===== config.mk =====
export PLATFORM = asap7
export DESIGN_NAME = boot_loader_flat
export DESIGN_NICKNAME = d
export VERILOG_FILES = /design/src/rtl/boot_loader_pkg.sv /design/src/rtl/boot_loader_if.sv /design/src/rtl/boot_loader.sv /design/src/flat_wrapper.sv
export SDC_FILE = /design/constraint.sdc
export NUM_CORES = 1
export LEC_CHECK = 0
export BUFFER_PORTS_ARGS = -buffer_cell BUFx2_ASAP7_75t_R
export CAP_MARGIN = 40
export CORE_MARGIN = 1.5
export CORE_UTILIZATION = 54
export CORNER = TC
export DETAILED_ROUTE_END_ITERATION = 10
export PLACE_DENSITY = 0.8
export SLEW_MARGIN = 20
export SYNTH_ARGS = -nofsm -noshare
export SYNTH_HDL_FRONTEND = slang
export SYNTH_SLANG_ARGS = --single-unit

===== constraint.sdc =====
# times in ps, capacitances in fF
create_clock -name clk -period 340 [get_ports clk]
set_input_delay 0 -clock clk [delete_from_list [all_inputs] [get_ports clk]]
set_output_delay 0 -clock clk [all_outputs]
set_load 2 [all_outputs]

===== src/rtl/boot_loader_pkg.sv =====
// Shared constants for the boot image copier: FSM state encoding and default widths.
package boot_loader_pkg;

    typedef enum logic [1:0] {
        IDLE   = 2'd0,
        FETCH  = 2'd1,
        STORE  = 2'd2,
        FINISH = 2'd3
    } state_t;

    localparam int DEF_ADDR_WIDTH  = 8;
    localparam int DEF_DATA_WIDTH  = 8;
    localparam int DEF_IMAGE_WORDS = 256;

endpackage


===== src/rtl/boot_loader_if.sv =====
// ROM read port and RAM write port of the boot loader, both req/ack handshakes.
interface boot_loader_if #(
    parameter int ADDR_WIDTH = 8,
    parameter int DATA_WIDTH = 8
);
    logic                  rom_req;
    logic [ADDR_WIDTH-1:0] rom_addr;
    logic                  rom_ack;
    logic [DATA_WIDTH-1:0] rom_data;
    logic                  ram_we;
    logic [ADDR_WIDTH-1:0] ram_addr;
    logic [DATA_WIDTH-1:0] ram_wdata;
    logic                  ram_ack;

    modport master (
        output rom_req, rom_addr, ram_we, ram_addr, ram_wdata,
        input  rom_ack, rom_data, ram_ack
    );

    modport slave (
        input  rom_req, rom_addr, ram_we, ram_addr, ram_wdata,
        output rom_ack, rom_data, ram_ack
    );
endinterface


===== src/rtl/boot_loader.sv =====
// Copies IMAGE_WORDS words from boot ROM to RAM after the bootstrap start pulse,
// holding the CPU in reset until the last word has been written.
module boot_loader
    import boot_loader_pkg::*;
#(
    parameter int ADDR_WIDTH  = DEF_ADDR_WIDTH,
    parameter int DATA_WIDTH  = DEF_DATA_WIDTH,
    parameter int IMAGE_WORDS = DEF_IMAGE_WORDS,
    parameter int ROM_BASE    = 0,
    parameter int RAM_BASE    = 0
) (
    input  logic           clk,
    input  logic           rst,
    input  logic           start,
    boot_loader_if.master  bus,
    output logic           cpu_rst,
    output logic           busy,
    output logic           done
);

    // One extra index bit so a full 2^ADDR_WIDTH image still reaches its last word.
    localparam int IW = ADDR_WIDTH + 1;
    localparam logic [IW-1:0]         LAST  = IW'(IMAGE_WORDS - 1);
    localparam logic [ADDR_WIDTH-1:0] ROM_B = ADDR_WIDTH'(ROM_BASE);
    localparam logic [ADDR_WIDTH-1:0] RAM_B = ADDR_WIDTH'(RAM_BASE);

    state_t                state;
    logic [IW-1:0]         idx;
    logic [IW-1:0]         idx_nxt;
    logic [DATA_WIDTH-1:0] data_q;

    assign idx_nxt       = idx + IW'(1);
    assign bus.ram_wdata = data_q;

    always_ff @(posedge clk or posedge rst) begin
        if (rst) begin
            state        <= IDLE;
            idx          <= '0;
            data_q       <= '0;
            cpu_rst      <= 1'b1;
            busy         <= 1'b0;
            done         <= 1'b0;
            bus.rom_req  <= 1'b0;
            bus.rom_addr <= '0;
            bus.ram_we   <= 1'b0;
            bus.ram_addr <= '0;
        end else begin
            case (state)
                IDLE: begin
                    if (start) begin
                        if (IMAGE_WORDS == 0) begin
                            state   <= FINISH;
                            cpu_rst <= 1'b0;
                            done    <= 1'b1;
                        end else begin
                            state        <= FETCH;
                            idx          <= '0;
                            busy         <= 1'b1;
                            bus.rom_req  <= 1'b1;
                            bus.rom_addr <= ROM_B;
                        end
                    end
                end
                FETCH: begin
                    if (bus.rom_ack) begin
                        state        <= STORE;
                        data_q       <= bus.rom_data;
                        bus.rom_req  <= 1'b0;
                        bus.ram_we   <= 1'b1;
                        bus.ram_addr <= RAM_B + idx[ADDR_WIDTH-1:0];
                    end
                end
                STORE: begin
                    if (bus.ram_ack) begin
                        bus.ram_we <= 1'b0;
                        if (idx == LAST) begin
                            state   <= FINISH;
                            busy    <= 1'b0;
                            cpu_rst <= 1'b0;
                            done    <= 1'b1;
                        end else begin
                            state        <= FETCH;
                            idx          <= idx_nxt;
                            bus.rom_req  <= 1'b1;
                            bus.rom_addr <= ROM_B + idx_nxt[ADDR_WIDTH-1:0];
                        end
                    end
                end
                FINISH: begin
                    // Terminal until rst.
                    cpu_rst <= 1'b0;
                    done    <= 1'b1;
                end
                default: state <= IDLE;
            endcase
        end
    end

endmodule


===== src/flat_wrapper.sv =====
// flat-port wrapper written by rule: the top's interface ports become plain ports
module boot_loader_flat import boot_loader_pkg::*;
#(
    parameter int ADDR_WIDTH  = DEF_ADDR_WIDTH,
    parameter int DATA_WIDTH  = DEF_DATA_WIDTH,
    parameter int IMAGE_WORDS = DEF_IMAGE_WORDS,
    parameter int ROM_BASE    = 0,
    parameter int RAM_BASE    = 0
)
  (clk, rst, start, cpu_rst, busy, done, bus_rom_req, bus_rom_addr, bus_ram_we, bus_ram_addr, bus_ram_wdata, bus_rom_ack, bus_rom_data, bus_ram_ack);
  boot_loader_if #(.ADDR_WIDTH(ADDR_WIDTH), .DATA_WIDTH(DATA_WIDTH)) bus_i ();
  input  logic clk;
  input  logic rst;
  input  logic start;
  output logic cpu_rst;
  output logic busy;
  output logic done;
  output wire logic [$bits(bus_i.rom_req)-1:0] bus_rom_req;
  output wire logic [$bits(bus_i.rom_addr)-1:0] bus_rom_addr;
  output wire logic [$bits(bus_i.ram_we)-1:0] bus_ram_we;
  output wire logic [$bits(bus_i.ram_addr)-1:0] bus_ram_addr;
  output wire logic [$bits(bus_i.ram_wdata)-1:0] bus_ram_wdata;
  input wire logic [$bits(bus_i.rom_ack)-1:0] bus_rom_ack;
  input wire logic [$bits(bus_i.rom_data)-1:0] bus_rom_data;
  input wire logic [$bits(bus_i.ram_ack)-1:0] bus_ram_ack;
  assign bus_rom_req = bus_i.rom_req;
  assign bus_rom_addr = bus_i.rom_addr;
  assign bus_ram_we = bus_i.ram_we;
  assign bus_ram_addr = bus_i.ram_addr;
  assign bus_ram_wdata = bus_i.ram_wdata;
  assign bus_i.rom_ack = bus_rom_ack;
  assign bus_i.rom_data = bus_rom_data;
  assign bus_i.ram_ack = bus_ram_ack;
  boot_loader #(.ADDR_WIDTH(ADDR_WIDTH), .DATA_WIDTH(DATA_WIDTH), .IMAGE_WORDS(IMAGE_WORDS), .ROM_BASE(ROM_BASE), .RAM_BASE(RAM_BASE)) u_core (.clk(clk), .rst(rst), .start(start), .bus(bus_i), .cpu_rst(cpu_rst), .busy(busy), .done(done));
endmodule

==> out/results.ini, run 1 <==
[status]
status = finished, violations left
failed_checks = hold timing

[power_and_ir_drop]
p_per_area_nw_per_um2 = 16000
finalPower_mw = 0.500
p_leak_nw = 22.1
ir_drop_mv = 2.97

[grt]
grt.overflow.total = 0
groute.usage.overall_pct = 6.38
grt_pass1_wl_um = 792
grt_pass1_vias = 1613
grt_max_degree = 23

[clock_tree]
cts.sinks = 32
cts.repair.resized = 0
clk_pin_slew_ps = 30
holdBufCountCts = 15
cts_tree = built
insertion_delay_ps = 50
h-tree-depth = 2
cts_max_path_buffers = 2
cts_setup_buffers = 0
root_buffer = BUFx2
cts_buffers = 5

[sta]
period_share_pct = 85.8
max_freq_ghz = 3.43
worst_slew_pin_slew_ps = 99.3
setup_violations = 0
holdWs_ps = -0.00293
rsz0062_at_grt = false
clock_skew_ps = 4.90
hold_viol = 1
min_period_ps = 292
slew_headroom_pct = 69.0
setup_slack_ps = 48.4
drv_slew = 0
tns_ps = 0

[placed_design]
pre_cts_ws_ps = 54.8
port_buffers = 41
place_congestion = 0.499
place_hpwl_um = 365

[logic_synthesis]
ys_seq_area_share_pct = 50.1
synth.top_cell.area_share_pct = 50.1
synth_seq_cells = 32
avgSynthCellArea_um2 = 0.135
async_flop_share_pct = 100
synth_top_area_cell = DFFASRHQNx1
synth_ff_type = DFFASRHQNx1
yosys_warnings = 1
post-synth-top-count-cell = INVx1
synth.area.top_cells = DFFASRHQNx1 (50%), OA21x2 (8.4%), INVx1 (6.3%)
netlist_instances = 179
synthDistinctLibCells = 24
synthesis.area_um2 = 24.2
synth_common_cells = INVx1 (35), DFFASRHQNx1 (32), OA21x2 (20)

[die]
coreArea_um2 = 43.0
initial_core_util_pct = 56.2
fp.dieH_um = 9.69
die_area_um2 = 94.0
rows = 24
ios = 42
die_w_um = 9.69

[cells_and_area]
fin_util_pct = 72.5
antenna_cells = 0
final_nets = 280
drive_above_1_share_pct = 41.9
areaGrowthSynthToFinish_pct = 29.0
nFillCells = 245

[critical_path]
worstSetupPathType = flip-flop to flip-flop
critPathMaxFanout = 9
critical-path-slowest-cell = DFFASRHQNx1
worstPathCellList = OR3x1 -> OR4x1 -> OR2x6 -> NAND2x2 -> AO21x2
startpoint_type = flip-flop
r2r-start = u_core.bus.rom_addr[1]
arrival_ps = 324
critPathCaptureType = flip-flop
crit_required_ps = 373
worstSetupStartpoint = u_core.bus.rom_addr[1]
max_stage_delay_ps = 84

[routing]
post_drt_via_cell_ratio = 5.70
wl_m3_um = 242
top_layer_used = M5
drc = 0
drtIter0Drc = 32
dr.pass1.iters = 2
wirelength_m2_um = 193
num_vias = 1794
totalWireLength_um = 490
postRouteAntennaNets = 0
route.m4.wl_um = 40
wl_per_cell_um = 1.56

[run]
cap_violations = 0

[hold_path]
hp-class = input port to asynchronous set/reset pin

-- power by group --
part / internal [mW] / total, mW / switching, mW
Clock: 0.0346 / 0.0706 / 0.0360
Sequential: 0.163 / 0.185 / 0.0221
Combinational: 0.116 / 0.244 / 0.128
-- critical path, delay by kind of cell, from the launching register on --
| family | cells | cell delay [ps] |
|---|---|---|
| flops | 1 | 84 |
| simple gates | 4 | 167 |
| compound gates | 1 | 23 |
-- layout by cell type (no fill, tap or decap), types with 4 or more instances in the layout --
cell         synthesis  routed
TIEHIx1              1      32
NOR2x1               4       4
AND3x1               8       8
OR2x2               10      10
OR3x1                7       7
BUFx3                2       5
NAND2x1             14      14
AO21x1               7       7
DFFASRHQNx1         32      32
OR4x1                4       4
BUFx2               13      67
OA21x2              20      20
OAI21x1              5       5
INVx1               35      35
-- through the flow --
stage	instances	area, µm²
3_3_place_gp	287	29.0
2_1_floorplan	210	25.6
4_1_cts	309	30.8
6_report	315	31.2
3_5_place_dp	287	29.0
5_1_grt	315	31.2
-- sequential cells by signal, summed over array words and instances (netlist names) --
| signal | cells |
|---|---|
| u_core.bus.ram_wdata | 8 |
| u_core.bus.ram_we | 1 |
| u_core.idx | 2 |
| u_core.busy | 1 |
| u_core.cpu_rst | 1 |
| u_core.bus.ram_addr | 8 |
| u_core.bus.rom_req | 1 |
| u_core.state | 2 |
| u_core.done | 1 |
| u_core.bus.rom_addr | 7 |
-- path summary, 6_finish.rpt --
kind                                          end  slack, ps  depth (start not counted)
min reg2reg                           u_core.done         54                          1
min                        u_core.bus.ram_addr[7]     -0.003                          4
min in group clk                u_core.bus.ram_we          3                          4
max                        u_core.bus.rom_addr[0]         48                          5
max reg2reg                u_core.bus.rom_addr[0]         48                          5
max in group asynchronous  u_core.bus.rom_addr[0]        249                          5
-- routing by layer --
| layer | up-vias | GRT usage (%) |
|---|---|---|
| M7 | - | 0 |
| M6 | 0 | 0 |
| M5 | 0 | 1.65 |
| M4 | 25 | 2.26 |
| M3 | 110 | 12.2 |
| M2 | 963 | 14.9 |
| M1 | 696 | - |
-- cells by family (layout without fill, tap and decap cells) --
family,count (synthesis),after routing,synth area share (%)
AO/OA/AOI/OAI,40,40,17.2
buffers and inverters,53,110,12.4
flip-flops,32,32,50.1
other,1,32,0.181
AND/OR/NAND/NOR,53,53,20.1
-- final cells by class --
type	instances	area, µm²	share of cell area, %
clock buffer	7	0.714	2.29
inverter	36	1.59	5.09
multi-input combinational	93	9.03	28.9
sequential	32	12.1	38.9
tap	48	1.40	4.48
tie	32	1.40	4.48
timing repair buffer	67	4.96	15.9
Note: power is estimated with default switching activity, not from simulation.
==> run 2: changes to the inputs <==
CORE_UTILIZATION = 56   (was 54)
CTS_BUF_LIST = BUFx4_ASAP7_75t_R   (was not set)
PLACE_DENSITY = 0.83   (was 0.8)
==> out/results.ini, run 2 (synthesis gave the netlist of run 1 again) <==
[sta]
hold_viol = 0
worst_slew_pin_slew_ps = 162
tns_ps = 0
drv_slew = 0
holdWs_ps = 1.50
min_period_ps = 278
max_freq_ghz = 3.60
slew_headroom_pct = 49.2
period_share_pct = 81.7
setup_slack_ps = 62.3
setup_violations = 0
clock_skew_ps = 3.33
rsz0062_at_grt = false

[routing]
wirelength_m2_um = 169
drc = 0
wl_m3_um = 251
postRouteAntennaNets = 0
num_vias = 1814
totalWireLength_um = 476
post_drt_via_cell_ratio = 5.74
wl_per_cell_um = 1.51
drtIter0Drc = 15
dr.pass1.iters = 2
route.m4.wl_um = 41

[grt]
grt.overflow.total = 0
groute.usage.overall_pct = 6.83
grt_pass1_wl_um = 800
grt_max_degree = 19
grt_pass1_vias = 1736

[run]
cap_violations = 0

[clock_tree]
cts.sinks = 32
root_buffer = BUFx4
cts_setup_buffers = 0
clk_pin_slew_ps = 21
cts_buffers = 5
h-tree-depth = 2
cts_tree = built
insertion_delay_ps = 54
cts.repair.resized = 0
cts_max_path_buffers = 2

[status]
status = finished, final reports clean

[critical_path]
critical-path-slowest-cell = DFFASRHQNx1
worstSetupStartpoint = u_core.bus.rom_addr[2]
max_stage_delay_ps = 76
crit_required_ps = 380
cp_top_family = simple AND/OR/NAND/NOR gates
arrival_ps = 317
crit_buf_inv = 0
worstPathCellList = OR3x1 -> OR4x1 -> OR2x6 -> NAND2x2 -> AO21x2
startpoint_type = flip-flop
critPathMaxFanout = 9
critPathCaptureType = flip-flop
worstSetupPathType = flip-flop to flip-flop
r2r-start = u_core.bus.rom_addr[2]

[die]
initial_core_util_pct = 59.6
rows = 23
ios = 42
fp.dieH_um = 9.57
coreArea_um2 = 40.6
die_area_um2 = 91.7
die_w_um = 9.57

[placed_design]
pre_cts_ws_ps = 62.5
place_inst = 286
place_hpwl_um = 338
placed_cell_area_um2 = 29.0
place_congestion = 0.500
port_buffers = 41

[cells_and_area]
final_nets = 282
fin_util_pct = 77.1
drive_above_1_share_pct = 42.6
layout.cells.non_filler = 316
nFillCells = 217
design_area_um2 = 31.3
final_common_cell = BUFx2
areaGrowthSynthToFinish_pct = 29.3
layout_common_cells = BUFx2 (63), INVx1 (35), DFFASRHQNx1 (32), TIEHIx1 (32), OA21x2 (20)
antenna_cells = 0

[power_and_ir_drop]
ir_drop_mv = 5.25
finalPower_mw = 0.498
p_leak_nw = 22.3
p_per_area_nw_per_um2 = 15900

[hold_path]
holdCritStartpoint = bus_rom_data[7]
hp-class = input port to flip-flop

run 2: cell types whose count changed in the layout (fill, tap and decap cells not counted), sizes merged:
cell  delta
INV      +3
run 2: cell type report:
cell class | count | area (µm²) | share of cell area [%]
Multi-Input combinational cell | 93 | 9.03 | 28.8
Clock inverter | 3 | 0.175 | 0.559
Clock buffer | 5 | 0.510 | 1.63
Inverter | 36 | 1.59 | 5.08
Tap cell | 46 | 1.34 | 4.29
Timing Repair Buffer | 69 | 5.12 | 16.4
Sequential cell | 32 | 12.1 | 38.8
Tie cell | 32 | 1.40 | 4.47
run 2: worst paths after layout:
| check | depth (start not counted) | slack [ps] | endpoint |
|---|---|---|---|
| hold reg to reg | 1 | 55 | u_core.idx[8] |
| max in group asynchronous | 5 | 231 | u_core.bus.rom_addr[3] |
| setup reg to reg | 5 | 62 | u_core.bus.rom_addr[0] |
| setup / recovery | 5 | 62 | u_core.bus.rom_addr[0] |
| min in group asynchronous | 4 | 14 | u_core.bus.ram_wdata[2] |
| hold / removal | 4 | 2 | u_core.bus.ram_wdata[7] |
run 2: power by group:
| group | switching, mW | internal [mW] |
|---|---|---|
| registers | 0.0206 | 0.163 |
| logic | 0.129 | 0.117 |
| clock network | 0.0387 | 0.0288 |
| total | 0.188 | 0.310 |
run 2: timing repair:
action,in CTS,in global routing
setup endpoints to repair,0,0
hold buffers,21,1
endpoints found under the hold margin,29,1
run 2: per-layer routing:
metal | global-route usage [%] | share of wire, % | vias to the layer above
M1 | - | - | 701
M2 | 14.6 | 36 | 958
M3 | 14.4 | 53 | 130
M4 | 2.37 | 8.6 | 25
M5 | 1.75 | 2.7 | 0
M6 | 0 | 0 | 0
M7 | 0 | 0 | -
run 2: worst min-delay path: stages:
cell	delay, ps
BUFx2	15
BUFx2	17
OR2x2	22
OA21x2	16
==> run 3: changes to the inputs <==
ABC_AREA = 1   (was not set)
CORE_UTILIZATION = 57   (was 56)
clock period = 259 ps   (was 340 ps; I/O delays follow)
==> out/results.ini, run 3 <==
[sta]
period_share_pct = 97.5
max_freq_ghz = 3.96
setup_slack_ps = 6.52
drv_slew = 0
min_period_ps = 252
worst_slew_pin_slew_ps = 135
clock_skew_ps = 2.99
setup_violations = 0
holdWs_ps = 6.26
hold_viol = 0
slew_headroom_pct = 58.0

[logic_synthesis]
netlist_instances = 195
post-synth-top-count-cell = INVx1
synth.top_cell.area_share_pct = 46.7
yosys_warnings = 1
synth_top_area_cell = DFFASRHQNx1
synthDistinctLibCells = 23
synth_common_cells = INVx1 (38), DFFASRHQNx1 (32), NOR2x1 (29)
synth_seq_cells = 32
avgSynthCellArea_um2 = 0.133
synthesis.area_um2 = 26.0
synth_ff_type = DFFASRHQNx1
ys_seq_area_share_pct = 46.7
synth.area.top_cells = DFFASRHQNx1 (47%), NOR2x1 (9.8%), NAND2x1 (8.4%)
async_flop_share_pct = 100

[placed_design]
place_hpwl_um = 369
placed_cell_area_um2 = 32.3
pre_cts_ws_ps = 9.03
place_congestion = 0.502
port_buffers = 41

[critical_path]
worstSetupPathType = flip-flop to flip-flop
crit_required_ps = 295
startpoint_type = flip-flop
rr_worst_depth = 8
r2r_end = u_core.bus.rom_req
max_stage_delay_ps = 62
worstSetupEndpoint = u_core.bus.rom_req
critPathMaxFanout = 8
arrival_ps = 288
critical-path-slowest-cell = DFFASRHQNx1
r2r-start = u_core.state[1]
r2r_slack_ps = 7
worstSetupStartpoint = u_core.state[1]
worst_path_most_repeated_cell = OAI21x1
worstPathCellList = BUFx6f -> INVx2 -> AND3x4 -> NOR2x2 -> INVx1 -> OAI21x1 -> BUFx3 -> OAI21x1
critPathCaptureType = flip-flop

[die]
ios = 42
coreArea_um2 = 43.4
initial_core_util_pct = 59.9
rows = 24
die_area_um2 = 95.1
fp.dieH_um = 9.75
die_w_um = 9.75

[status]
status = finished, final reports clean

[routing]
wl_per_cell_um = 1.44
drc = 0
drtIter0Drc = 19
post_drt_via_cell_ratio = 5.35
dr.pass1.iters = 2
totalWireLength_um = 518
postRouteAntennaNets = 0
num_vias = 1922

[grt]
grt_pass1_wl_um = 849
grt_pass1_vias = 1817
groute.usage.overall_pct = 6.82
grt_max_degree = 34
grt.overflow.total = 0

[cells_and_area]
design_area_um2 = 35.5
fin_util_pct = 81.8
areaGrowthSynthToFinish_pct = 36.5
drive_above_1_share_pct = 36.0
final_nets = 323
layout_common_cells = BUFx2 (71), INVx1 (38), DFFASRHQNx1 (32), TIEHIx1 (32), NOR2x1 (29)
antenna_cells = 0
final_common_cell = BUFx2

[run]
cap_violations = 0

[clock_tree]
cts_tree = built
cts.sinks = 32
clk_pin_slew_ps = 20
cts_max_path_buffers = 2
root_buffer = BUFx4
h-tree-depth = 2
insertion_delay_ps = 54
cts_buffers = 5

[hold_path]
hp-class = input port to flip-flop

[power_and_ir_drop]
p_leak_nw = 31.6
ir_drop_mv = 2.14
p_per_area_nw_per_um2 = 6200

run 3: changes by cell type in the layout (fill, tap and decap cells not counted), sizes merged, moves of 4 or more:
cell | before | now
OA21 | 20 | 3
BUF | 74 | 96
NAND3 | 0 | 4
NAND2 | 15 | 27
OR3 | 7 | 1
OR2 | 11 | 0
OR4 | 4 | 0
AO21 | 9 | 20
NOR2 | 4 | 31
AND3 | 8 | 4
INV | 39 | 43
run 3: final cells by class:
cell class	count	area (µm²)
clock buffer	6	0.612
clock inverter	2	0.131
fill	194	7.90
inverter	41	1.84
multi-input combinational	108	11.0
sequential	32	12.1
tap	48	1.40
tie	32	1.40
timing repair buffer	90	7.01
run 3: stage by stage:
step / power (mW) / instances / setup TNS [ps]
2_1_floorplan: 0.119 / 226 / 0
4_1_cts: 0.221 / 357 / 0
6_report: 0.220 / 359 / 0
3_3_place_gp: 0.124 / 319 / 0
3_5_place_dp: 0.124 / 319 / 0
5_1_grt: 0.227 / 359 / -0.0681
run 3: how the worst min path moves through the flow:
stage | from | end | slack (ps) | cells after the start
2_1_floorplan | bus_rom_data[1] | u_core.bus.ram_wdata[1] | 8 | 1
3_3_place_gp | bus_rom_data[3] | u_core.bus.ram_wdata[3] | 25 | 2
3_5_place_dp | bus_rom_data[3] | u_core.bus.ram_wdata[3] | 25 | 2
4_1_cts | start | u_core.busy | 4 | 5
5_1_grt | start | u_core.busy | 5 | 5
6_report | start | u_core.busy | 6 | 5
run 3: logic make-up after synthesis:
family / synth area share, %
other cells: 0.168
buf+inv: 11.0
flops: 46.7
simple gates: 27.8
compound gates: 14.4
run 3: timing repair:
item / 4_1_cts / 5_1_grt
gates resized for setup: 0 / 0
setup buffers: 0 / 2
endpoints found under the setup margin: 0 / 6
hold endpoints to repair: 28 / 0
hold buffers: 30 / 0
run 3: per-layer routing:
metal / GRT usage (%) / vias up / routed length (µm)
M7: 0 / - / 0
M6: 0 / 0 / 0
M5: 2.43 / 0 / 22
M4: 1.93 / 26 / 39
M3: 13.9 / 98 / 262
M2: 14.7 / 1022 / 193
M1: - / 776 / -
run 3: report_power, final:
group	internal (mW)	switching (mW)	total, mW	leakage, nW
Combinational	0.00719	0.00898	0.0162	24.8
Sequential	0.110	0	0.110	5.97
Clock	0.0442	0.0498	0.0939	0.844
Total	0.161	0.0588	0.220	31.6
run 3: worst max-delay path, delay by kind of cell (launching register included):
| kind | cells | cell delay (ps) |
|---|---|---|
| buffers and inverters | 4 | 83 |
| DFF | 1 | 62 |
| and+or+nand+nor | 2 | 44 |
| AOI/OAI and AO/OA | 2 | 43 |
